===== src/rtl/axil_ram_pkg.sv =====
// Shared types for the AXI4-Lite to RAM-port controller.
// Response codes and controller FSM states.
package axil_ram_pkg;

    typedef logic [1:0] resp_t;

    localparam resp_t RESP_OKAY   = 2'b00;
    localparam resp_t RESP_SLVERR = 2'b10;

    typedef enum logic [2:0] {
        IDLE,
        WR_EXEC,
        WR_RESP,
        RD_EXEC,
        RD_CAP,
        RD_RESP
    } state_t;

endpackage


===== src/rtl/axil_ram_ctrl.sv =====
// AXI4-Lite responder driving one native port of the banked dual-port RAM.
// Define AXIL_RAM_SLVERR_EN to reject out-of-range/unaligned addresses with SLVERR.
module axil_ram_ctrl
    import axil_ram_pkg::*;
#(
    parameter int RAM_ADDR_W = 5,
    parameter int RAM_DATA_W = 8,
    parameter int AXI_ADDR_W = 12
) (
    input  logic                  clka,
    input  logic                  rsta,
    input  logic [AXI_ADDR_W-1:0] s_awaddr,
    input  logic                  s_awvalid,
    output logic                  s_awready,
    input  logic [31:0]           s_wdata,
    input  logic [3:0]            s_wstrb,
    input  logic                  s_wvalid,
    output logic                  s_wready,
    output logic [1:0]            s_bresp,
    output logic                  s_bvalid,
    input  logic                  s_bready,
    input  logic [AXI_ADDR_W-1:0] s_araddr,
    input  logic                  s_arvalid,
    output logic                  s_arready,
    output logic [31:0]           s_rdata,
    output logic [1:0]            s_rresp,
    output logic                  s_rvalid,
    input  logic                  s_rready,
    output logic                  ram_en,
    output logic                  ram_we,
    output logic [RAM_ADDR_W-1:0] ram_addr,
    output logic [RAM_DATA_W-1:0] ram_din,
    input  logic [RAM_DATA_W-1:0] ram_dout
);

    state_t state, next;
    logic   last_was_wr;
    logic   err;
    logic   wr_req, rd_req;
    logic   grant_wr, grant_rd;
    logic   aw_err, ar_err;
    logic   unused_bits;

    assign wr_req = s_awvalid && s_wvalid;
    assign rd_req = s_arvalid;

`ifdef AXIL_RAM_SLVERR_EN
    assign aw_err = ((s_awaddr >> (RAM_ADDR_W + 2)) != '0)
                 || (s_awaddr[1:0] != 2'b00);
    assign ar_err = ((s_araddr >> (RAM_ADDR_W + 2)) != '0)
                 || (s_araddr[1:0] != 2'b00);
`else
    assign aw_err = 1'b0;
    assign ar_err = 1'b0;
`endif

    // Address bits outside the word index and upper data/strobe lanes are don't-care.
    assign unused_bits = ^{s_awaddr, s_araddr, s_wdata, s_wstrb};

    always_ff @(posedge clka or posedge rsta) begin
        if (rsta) state <= IDLE;
        else      state <= next;
    end

    always_comb begin
        next = state;
        unique case (state)
            IDLE: begin
                if (grant_wr)      next = WR_EXEC;
                else if (grant_rd) next = RD_EXEC;
            end
            WR_EXEC: next = WR_RESP;
            WR_RESP: if (s_bready) next = IDLE;
            RD_EXEC: next = RD_CAP;
            RD_CAP:  next = RD_RESP;
            RD_RESP: if (s_rready) next = IDLE;
            default: next = IDLE;
        endcase
    end

    always_comb begin
        grant_wr  = 1'b0;
        grant_rd  = 1'b0;
        if (state == IDLE) begin
            grant_wr = wr_req && (!rd_req || !last_was_wr);
            grant_rd = rd_req && (!wr_req || last_was_wr);
        end
        s_awready = grant_wr;
        s_wready  = grant_wr;
        s_arready = grant_rd;
    end

    // RAM drive is set on the grant edge so ram_en is a clean register in the EXEC cycle.
    always_ff @(posedge clka or posedge rsta) begin
        if (rsta) begin
            last_was_wr <= 1'b0;
            err         <= 1'b0;
            ram_en      <= 1'b0;
            ram_we      <= 1'b0;
            ram_addr    <= '0;
            ram_din     <= '0;
            s_bvalid    <= 1'b0;
            s_bresp     <= RESP_OKAY;
            s_rvalid    <= 1'b0;
            s_rresp     <= RESP_OKAY;
            s_rdata     <= '0;
        end else begin
            ram_en <= 1'b0;
            ram_we <= 1'b0;
            unique case (state)
                IDLE: begin
                    if (grant_wr) begin
                        last_was_wr <= 1'b1;
                        err         <= aw_err;
                        ram_addr    <= s_awaddr[RAM_ADDR_W+1:2];
                        ram_din     <= s_wdata[RAM_DATA_W-1:0];
                        ram_en      <= !aw_err;
                        ram_we      <= s_wstrb[0] && !aw_err;
                    end else if (grant_rd) begin
                        last_was_wr <= 1'b0;
                        err         <= ar_err;
                        ram_addr    <= s_araddr[RAM_ADDR_W+1:2];
                        ram_en      <= !ar_err;
                    end
                end
                WR_EXEC: begin
                    s_bvalid <= 1'b1;
                    s_bresp  <= err ? RESP_SLVERR : RESP_OKAY;
                end
                WR_RESP: if (s_bready) s_bvalid <= 1'b0;
                RD_EXEC: ;
                RD_CAP: begin
                    s_rvalid <= 1'b1;
                    s_rresp  <= err ? RESP_SLVERR : RESP_OKAY;
                    s_rdata  <= err ? 32'h0 : 32'(ram_dout);
                end
                RD_RESP: if (s_rready) s_rvalid <= 1'b0;
                default: ;
            endcase
        end
    end

endmodule


===== config.mk =====
export PLATFORM = ihp-sg13g2
export DESIGN_NAME = axil_ram_ctrl
export DESIGN_NICKNAME = d
export VERILOG_FILES = /design/src/rtl/axil_ram_pkg.sv /design/src/rtl/axil_ram_ctrl.sv
export SDC_FILE = /design/constraint.sdc
export NUM_CORES = 1
export LEC_CHECK = 0
export BUFFER_PORTS_ARGS = -buffer_cell sg13g2_buf_4
export CAP_MARGIN = 20
export CORE_MARGIN = 25
export CORE_UTILIZATION = 43
export DETAILED_ROUTE_END_ITERATION = 12
export PLACE_DENSITY_LB_ADDON = 0.05
export SLEW_MARGIN = 20
export SYNTH_ARGS = -nofsm -noshare
export SYNTH_HDL_FRONTEND = slang
export SYNTH_SLANG_ARGS = --single-unit

===== constraint.sdc =====
create_clock -name clka -period 2.8 [get_ports clka]
set_clock_uncertainty 0.05 [all_clocks]
set_input_delay 0.56 -clock clka [delete_from_list [all_inputs] [get_ports clka]]
set_output_delay 0.56 -clock clka [all_outputs]
set_load 0.01 [all_outputs]

==> results of run 1 <==
## registers in the layout, summed over array words and instances, names as in the netlist
signal,cells
last_was_wr,1
ram_addr,5
ram_din,8
ram_en,1
ram_we,1
s_bvalid,1
s_rdata,8
s_rvalid,1
state,3
## worst register-to-register path: stages, from the launching register on
cell and delay, ns:
dfrbpq_1 0.24, or2_2 0.19, nor4_2 0.36, buf_1 0.24, buf_1 0.17, mux2_2 0.20
## stage by stage
stage	setup WS, ns	hold WS (ns)	power, mW	instances	util
5_1_grt	0.8579	0.2685	1.738	208	0.6462
6_report	0.9298	0.2497	1.640	208	0.6462
2_1_floorplan	0.9969	0.2196	1.169	161	-
3_5_place_dp	0.9124	0.2362	1.440	196	0.6193
3_3_place_gp	0.9412	0.2347	1.427	196	0.6193
4_1_cts	0.9085	0.2508	1.662	208	0.6462
## power breakdown
| group | switching, mW | internal (mW) | total (mW) |
|---|---|---|---|
| Clock | 0.0976 | 0.120 | 0.218 |
| Sequential | 0.0734 | 0.827 | 0.901 |
| Combinational | 0.205 | 0.317 | 0.522 |
## kinds of logic (layout without fill, tap and decap cells)
| logic type | count (synthesis) | in the layout | share of synthesized area |
|---|---|---|---|
| flip-flops | 29 | 29 | 0.5617 |
| buffers and inverters | 51 | 98 | 0.1542 |
| other | 1 | 28 | 0.002870 |
| AO/OA/AOI/OAI | 19 | 19 | 0.08389 |
| AND/OR/NAND/NOR | 18 | 18 | 0.07891 |
| multiplexers | 16 | 16 | 0.1184 |
## cell usage in the layout, fill, tap and decap left out
cell type and n:
buf_4 70, dfrbpq_1 29, tielo 28, inv_1 19, mux2_1 11, buf_1 9, a21oi_1 6, a221oi_1 5
mux2_2 5, nand2_1 4, nand3b_1 3, o21ai_1 3, and2_1 3, a22oi_1 3, nor3_2 2, a21o_1 2
or2_2 1, nor4_2 1, nand3_1 1, and3_1 1, nand4_1 1, nor2_1 1
## worst min path at each step
| stage | start | to | slack (ns) |
|---|---|---|---|
| floorplan | last_was_wr | last_was_wr | 0.22 |
| global placement | ram_addr[0] | ram_addr[0] | 0.23 |
| detailed placement | ram_addr[1] | ram_addr[1] | 0.24 |
| CTS | ram_addr[1] | ram_addr[1] | 0.25 |
| global route | last_was_wr | last_was_wr | 0.27 |
| finish | ram_addr[0] | ram_addr[0] | 0.25 |
## final cells by class
type / count / area [um2] / area share
tie: 28 / 203.2 / 0.05773
clock buffer: 9 / 130.6 / 0.03711
inverter: 16 / 87.09 / 0.02474
sequential: 29 / 1421 / 0.4036
multi-input combinational: 53 / 711.2 / 0.2021
clock inverter: 3 / 16.33 / 0.004639
timing repair buffer: 70 / 950.7 / 0.2701
## metal layers
| metal | share of wire | vias to the layer above | track usage |
|---|---|---|---|
| Metal3 | 0.47 | 6 | 0.09176 |
| Metal2 | 0.52 | 439 | 0.1315 |
| Metal4 | 0.0053 | 2 | 0 |
| Metal5 | 0.0012 | - | 0 |
| Metal1 | - | 558 | - |
==> reports/results.tsv, run 1 <==
stage	metric	value	unit
sta	setup TNS	0	ns
sta	final setup violation count	0	
layout	net count of the finished layout	282	
routing	WL Metal2	3131	um
clock_tree	Longest Clk Path Bufs	2	
worst_setup_path	CP Depth	4	
floorplanning	DIE WIDTH	126.7	um
worst_setup_path	reg2reg start	state[2]	
routing	Metal4 WL	32	um
worst_setup_path	Worst EP arrival	1.26	ns
worst_setup_path	Worst Setup Path Type	in2out	
synthesis	Yosys top cell area share	0.5617	
synthesis	register area share after synthesis	0.5617	
floorplanning	Starting Density	0.4644	
worst_hold_path	worst min-delay path class	reg2reg	
worst_setup_path	Worst R2R Path Depth	5	
flow_run	max cap viols	0	
routing	DRT Pass-1 Iters	4	
global_route	first-pass GRT wire length	8899	um
worst_setup_path	Worst EP required	2.19	ns
clock_tree	clock root buffer	buf_4	
sta	Final Hold Violating Endpoints	0	
synthesis	Synth Cell Area	2529	um2
clock_tree	CTS tree	built	
clock_tree	post-CTS sizing	0	
floorplanning	# IOs	131	
sta	Slew headroom	0.8469	
sta	f_max	534.7	MHz
sta	Final period util	0.6679	
clock_tree	clock latency on the worst-skew pair	0.21	ns
clock_tree	CTS Buf Count	9	
synthesis	synthesis warning total	1	
routing	Vias per Instance	4.832	
worst_setup_path	Worst Path Buf+Inv	2	
worst_setup_path	Critical Path Sink Type	output port	
worst_setup_path	crit-path cells	buf_4, and2_1, nor4_2, buf_4	
synthesis	distinct cell type count after synthesis	22	
placement	Placer Congestion	0.5488	
clock_tree	Setup Fix Bufs, Post-CTS	0	
global_route	GRT Residual Overflow	0	
worst_hold_path	hold depth	2	
layout	Area Overhead vs Synth	39.17	%
global_route	vias in the first global route	1161	
routing	WL/cell	29.01	um
floorplanning	die height	126.7	um
layout	Filler Cells Inserted	279	
synthesis	top post-synthesis cells by count	buf_1, dfrbpq_1, inv_1, mux2_1, a21oi_1	
layout	ant diodes	0	
layout	final instance area	3520	um2
worst_setup_path	Worst R2R Setup Slack	1.24	ns
worst_setup_path	r2r endpoint	ram_din[4]	
worst_setup_path	CP peak stage delay	0.34	ns
worst_setup_path	most used cell, CP	buf_4	
routing	Metal3 WL	2864	um
sta	max-slew violations	0	
synthesis	top cell type by total area after synthesis	dfrbpq_1	
sta	RSZ-0062 raised after global routing	false	
pwr	maximum vdd ir drop	2.409	mV
synthesis	Syn Area/Cell	18.88	um2
clock_tree	Hold Buf Count CTS	0	
worst_setup_path	critical path's slowest cell	nor4_2	
clock_tree	CTS clk-pin slew, worst paths	0.04	ns
sta	pins over their fanout limit	0	
clock_tree	Sink Count	29	
placement	dpl hpwl	5181	um
worst_setup_path	CP endpoint	s_wready	
floorplanning	core footprint	5447	um2
global_route	largest net degree at the start of global routing	9	
placement	Placement Cell Area	3373	um2
worst_setup_path	crit path max fanout	7	
routing	WL final	6035	um
routing	via count	1005	
synthesis	cells after synthesis	134	
pwr	Pwr Density	466.0	nW/um2
synthesis	top post-synthesis cells by area	dfrbpq_1, buf_1, mux2_1	
synthesis	most common flop cell mapped by yosys	dfrbpq_1	
routing	initial DRC count	43	
floorplanning	Tapcells	0	
synthesis	Yosys reg bits	29	
floorplanning	Placement Rows	19	
pwr	Lkg Pwr	146.5	nW
run_status	status	finished clean	
synthesis	most common cell in the synthesized netlist	buf_1	
clock_tree	# H-tree levels	3	
floorplanning	die area	16050	um2
placement	number of port buffers	61	
routing	DRC viols	0	
worst_setup_path	Startpoint Class	input port	
global_route	GRT Total Usage	0.05473	
sta	minimum clock period after layout	1.870	ns
routing	remaining antenna violation count after routing	0	
sta	Worst-Margin Slew	0.3839	ns
layout	ratio of cells with drive above 1 in the final layout	0.3798	
global_route	initial antenna violation count	0	
worst_setup_path	crit-path leading delay family	simple AND/OR/NAND/NOR gates	
worst_setup_path	worst setup path start	s_arvalid	
(Power assumes the default switching activity.)
==> run 2, diff against run 1 <==
Settings changed: CORE_UTILIZATION 43 to 36.
Clock period 2.8 ns to 1.6 ns, I/O delays scaled along.
==> reports/results.tsv, run 2 (synthesis results as in run 1) <==
stage	metric	value	unit	change
layout	net count of the finished layout	284		+0.71%
routing	DR top layer	Metal3		
sta	Worst-Margin Slew	0.3059	ns	-0.07796 ns
placement	dpl hpwl	5223	um	+0.80%
worst_setup_path	crit-path leading delay family	simple AND/OR/NAND/NOR gates		
clock_tree	clock root buffer	buf_4		
pwr	Lkg Pwr	216.4	nW	+48%
floorplanning	Starting Density	0.3837		-0.08065
layout	Area Overhead vs Synth	39.74	%	
run_status	status	finished clean		
global_route	GRT Residual Overflow	0		unchanged
clock_tree	Longest Clk Path Bufs	2		unchanged
routing	WL final	6066	um	+0.51%
routing	remaining antenna violation count after routing	0		unchanged
floorplanning	core footprint	6592	um2	+21%
layout	biggest regs	ram_din: 8 flops, s_rdata: 8 flops, ram_addr: 5 flops		
routing	WL Metal2	2775	um	-11%
worst_setup_path	CP peak stage delay	0.30	ns	-0.04 ns
floorplanning	Placement Rows	21		+2
routing	DRT Pass-1 Iters	4		unchanged
worst_setup_path	Worst Setup Path Type	reg2out		
worst_setup_path	Worst EP arrival	1.13	ns	-0.13 ns
clock_tree	CTS clk-pin slew, worst paths	0.04	ns	about the same
sta	max-slew violations	0		unchanged
clock_tree	Hold Buf Count CTS	0		unchanged
routing	WL/cell	28.89	um	-0.44%
layout	most frequent cells in the layout	buf_4, dfrbpq_1, tielo		
routing	DRC viols	0		unchanged
sta	Slew headroom	0.8780		+0.03109
clock_tree	clock latency on the worst-skew pair	0.21	ns	about the same
sta	final setup violation count	0		unchanged
clock_tree	Setup Fix Bufs, Post-CTS	0		unchanged
layout	ratio of cells with drive above 1 in the final layout	0.3762		-0.003617
worst_setup_path	reg2reg start	state[2]		
layout	Filler Cells Inserted	370		+33%
sta	minimum clock period after layout	1.497	ns	
floorplanning	# IOs	131		unchanged
floorplanning	DIE WIDTH	133.8	um	+5.6%
pwr	maximum vdd ir drop	6.404	mV	+170%
sta	pins over their fanout limit	0		unchanged
worst_hold_path	worst min-delay path class	in2reg		
routing	Metal3 WL	3291	um	+15%
worst_setup_path	Worst Path Buf+Inv	1		-1
routing	Metal4 WL	0	um	-100%
clock_tree	CTS Buf Count	9		unchanged
global_route	vias in the first global route	1247		+7.4%
pwr	Final Power	2.876	mW	+75%
worst_hold_path	HP Start	s_wstrb[0]		
clock_tree	Sink Count	29		unchanged
worst_hold_path	hold depth	2		unchanged
worst_setup_path	Worst R2R Setup Slack	0.27	ns	-0.97 ns
sta	RSZ-0062 raised after global routing	false		
worst_setup_path	Worst EP required	1.23	ns	-0.96 ns
floorplanning	die area	17910	um2	+12%
global_route	largest net degree at the start of global routing	9		unchanged
worst_setup_path	CP Depth	3		-1
routing	Vias per Instance	4.857		+0.53%
sta	Final period util	0.9356		
floorplanning	Tapcells	0		unchanged
global_route	GRT Total Usage	0.04872		-0.006006
worst_setup_path	critical path's slowest cell	nor4_2		
flow_run	max cap viols	0		unchanged
sta	Final Hold Violating Endpoints	0		unchanged
global_route	first-pass GRT wire length	9129	um	+2.6%
worst_setup_path	Critical Path Sink Type	output port		
clock_tree	post-CTS sizing	0		unchanged
worst_setup_path	crit-path cells	or2_2, nor4_2, buf_4		
global_route	initial antenna violation count	0		unchanged
worst_setup_path	Startpoint Class	flip-flop		
pwr	Pwr Density	813.7	nW/um2	+75%
placement	Placed Cells incl. Taps	198		+1.0%
floorplanning	die height	133.8	um	+5.6%
placement	Placer Congestion	0.5744		+4.7%
clock_tree	# H-tree levels	3		unchanged
clock_tree	CTS tree	built		
worst_setup_path	worst setup path start	state[2]		
worst_setup_path	Worst R2R Path Depth	4		-1
sta	setup TNS	0	ns	unchanged
placement	number of port buffers	61		unchanged
layout	most common cell after layout, fill and taps aside	buf_4		
layout	ant diodes	0		unchanged
routing	initial DRC count	76		+77%
worst_setup_path	crit path max fanout	8		+1
routing	via count	1020		+1.5%
sta	f_max	668.0	MHz	
layout	post-route insts no fill	210		+0.96%
-- run 2: changes by cell type in the layout (fill, tap and decap cells not counted) --
cell   delta
buf_1     +2
-- run 2: per-stage QoR --
| step | hold slack (ns) | cell area [um2] | worst slack (ns) | util |
|---|---|---|---|---|
| global route | 0.1863 | 3534 | 0.0007128 | 0.5362 |
| detailed placement | 0.2322 | 3387 | 0.2145 | 0.5139 |
| finish | 0.2041 | 3534 | 0.1031 | 0.5362 |
| CTS | 0.1963 | 3534 | 0.07481 | 0.5362 |
| global placement | 0.2319 | 3387 | 0.2047 | 0.5139 |
| floorplan | 0.2196 | 2725 | 0.2648 | - |
-- run 2: cell type report --
class,count,area [um2],share of cell area
clock buffer,9,130.6,0.03696
clock inverter,3,16.33,0.004620
inverter,16,87.09,0.02464
multi-input combinational,53,711.2,0.2012
sequential,29,1421,0.4020
tie,28,203.2,0.05749
timing repair buffer,72,965.3,0.2731
-- run 2: final timing paths --
path,to
max reg2reg,ram_din[3]
max in group asynchronous,ram_din[3]
max,s_awready
min in group asynchronous,s_rdata[2]
min reg2reg,ram_addr[3]
min,ram_we
-- run 2: metal layers --
metal	vias up	GRT usage
Metal5	-	0
Metal4	0	0
Metal3	0	0.09129
Metal2	451	0.1046
Metal1	569	-
-- run 2: report_power, final --
| group | internal [mW] | total (mW) | switching [mW] |
|---|---|---|---|
| sequential | 1.45 | 1.58 | 0.129 |
| combinational | 0.555 | 0.918 | 0.362 |
| clock | 0.211 | 0.382 | 0.171 |
==> run 3, diff against run 2 <==
Settings changed: PLACE_DENSITY from default to 0.87, PLACE_DENSITY_LB_ADDON 0.05 to default.
==> reports/results.tsv, run 3 (synthesis results as in run 1) <==
stage	metric	value	unit	change
run_status	status	finished clean		
layout	final instance area	3534	um2	unchanged
worst_hold_path	worst min-delay path class	in2reg		
clock_tree	CTS Buf Count	9		unchanged
floorplanning	# IOs	131		unchanged
clock_tree	Longest Clk Path Bufs	2		unchanged
sta	final setup violation count	0		unchanged
sta	pins over their fanout limit	0		unchanged
layout	area occupied by multi-input gates	711.2	um2	unchanged
worst_setup_path	crit path max fanout	8		unchanged
layout	most frequent cells in the layout	buf_4, dfrbpq_1, tielo		
floorplanning	core footprint	6592	um2	unchanged
layout	Reg area	1421	um2	unchanged
routing	WL final	6267	um	+3.3%
floorplanning	Tapcells	0		unchanged
sta	max-slew violations	0		unchanged
clock_tree	Setup Fix Bufs, Post-CTS	0		unchanged
routing	initial DRC count	98		+29%
sta	Worst-Margin Slew	0.3148	ns	+0.008845 ns
worst_setup_path	Worst Setup Path Type	reg2out		
floorplanning	DIE WIDTH	133.8	um	unchanged
layout	most common cell after layout, fill and taps aside	buf_4		
placement	number of port buffers	61		unchanged
sta	RSZ-0062 raised after global routing	false		
clock_tree	Sink Count	29		unchanged
worst_setup_path	Worst EP required	1.23	ns	about the same
worst_setup_path	Startpoint Class	flip-flop		
routing	DRT Pass-1 Iters	2		-2
routing	WL Metal2	3063	um	+10%
routing	via count	1017		-0.29%
routing	remaining antenna violation count after routing	0		unchanged
floorplanning	die height	133.8	um	unchanged
clock_tree	clock latency on the worst-skew pair	0.22	ns	about the same
layout	Area Overhead vs Synth	39.74	%	unchanged
worst_setup_path	Critical Path Sink Type	output port		
floorplanning	Starting Density	0.3837		unchanged
global_route	initial antenna violation count	0		unchanged
clock_tree	clock root buffer	buf_4		
layout	ratio of cells with drive above 1 in the final layout	0.3762		unchanged
pwr	Pwr Density	818.7	nW/um2	+0.61%
placement	Placer Congestion	0.5793		+0.85%
clock_tree	CTS clk-pin slew, worst paths	0.03	ns	about the same
sta	Final Hold Violating Endpoints	0		unchanged
routing	Vias per Instance	4.843		-0.29%
pwr	Lkg Pwr	217.2	nW	+0.36%
layout	net count of the finished layout	284		unchanged
sta	Slew headroom	0.8745		-0.003528
worst_setup_path	Worst EP arrival	1.10	ns	-0.03 ns
placement	dpl hpwl	5372	um	+2.9%
global_route	GRT Residual Overflow	0		unchanged
sta	setup TNS	0	ns	unchanged
routing	DRC viols	0		unchanged
floorplanning	Placement Rows	21		unchanged
layout	Filler Cells Inserted	372		+0.54%
global_route	GRT Total Usage	0.05053		+0.001809
layout	ant diodes	0		unchanged
global_route	vias in the first global route	1210		-3.0%
pwr	maximum vdd ir drop	6.161	mV	-3.8%
floorplanning	die area	17910	um2	unchanged
flow_run	max cap viols	0		unchanged
clock_tree	post-CTS sizing	0		unchanged
sta	minimum clock period after layout	1.471	ns	-0.02639 ns
layout	biggest regs	ram_din: 8 flops, s_rdata: 8 flops, ram_addr: 5 flops		
routing	Metal3 WL	3181	um	-3.3%
global_route	first-pass GRT wire length	9136	um	about the same
sta	f_max	680.0	MHz	+1.8%
routing	WL/cell	29.84	um	+3.3%
clock_tree	Hold Buf Count CTS	0		unchanged
clock_tree	CTS tree	built		
global_route	largest net degree at the start of global routing	9		unchanged
placement	Placement Cell Area	3387	um2	unchanged
clock_tree	# H-tree levels	3		unchanged
routing	Metal4 WL	22	um	+22 um
sta	Final period util	0.9191		-0.01649
run 3: cell counts in the layout (fill, tap and decap cells not counted):
Identical to the previous run, type by type.
run 3: critical path: stages (launching register included):
cell and delay (ns):
dfrbpq_1 0.25, or2_2 0.19, nor4_2 0.26, buf_4 0.19
run 3: final cells by class:
| class | instances | share of cell area |
|---|---|---|
| clock inverters | 3 | 0.004620 |
| clock buffers | 9 | 0.03696 |
| repair buffers | 72 | 0.2731 |
| flip-flops and latches | 29 | 0.4020 |
| tie cells | 28 | 0.05749 |
| multi-input cells | 53 | 0.2012 |
| inverters | 16 | 0.02464 |
run 3: per-layer routing:
metal | vias to the layer above | share of wire | global-route usage
Metal3 | 2 | 0.51 | 0.08950
Metal2 | 452 | 0.49 | 0.1152
Metal4 | 0 | 0.0035 | 0
Metal1 | 563 | - | -
Metal5 | - | 0 | 0
run 3: final timing paths:
kind	depth (start not counted)	startpoint	end	slack, ns
setup / recovery	3	state[2]	s_wready	0.13
hold / removal	2	s_wstrb[0]	ram_we	0.21
setup reg to reg	4	state[2]	ram_din[5]	0.28
hold reg to reg	2	ram_addr[1]	ram_addr[1]	0.25
max in group asynchronous	3	rsta	state[2]	0.82
min in group asynchronous	2	rsta	ram_addr[3]	0.38
run 3: per-stage QoR:
| step | hold WS, ns | utilization | worst slack, ns | power, mW | cells |
|---|---|---|---|---|---|
| after floorplan | 0.2196 | - | 0.2648 | 2.046 | 161 |
| after global placement | 0.2355 | 0.5139 | 0.2479 | 2.509 | 198 |
| after detailed placement | 0.2402 | 0.5139 | 0.1766 | 2.538 | 198 |
| after CTS | 0.2085 | 0.5362 | 0.04725 | 2.931 | 210 |
| after global routing | 0.1968 | 0.5362 | 0.02024 | 3.064 | 210 |
| final | 0.2139 | 0.5362 | 0.1295 | 2.894 | 210 |
run 3: power by group:
part           switching (mW)  internal (mW)
registers               0.131           1.45
clock network           0.173          0.211
logic                   0.376          0.555
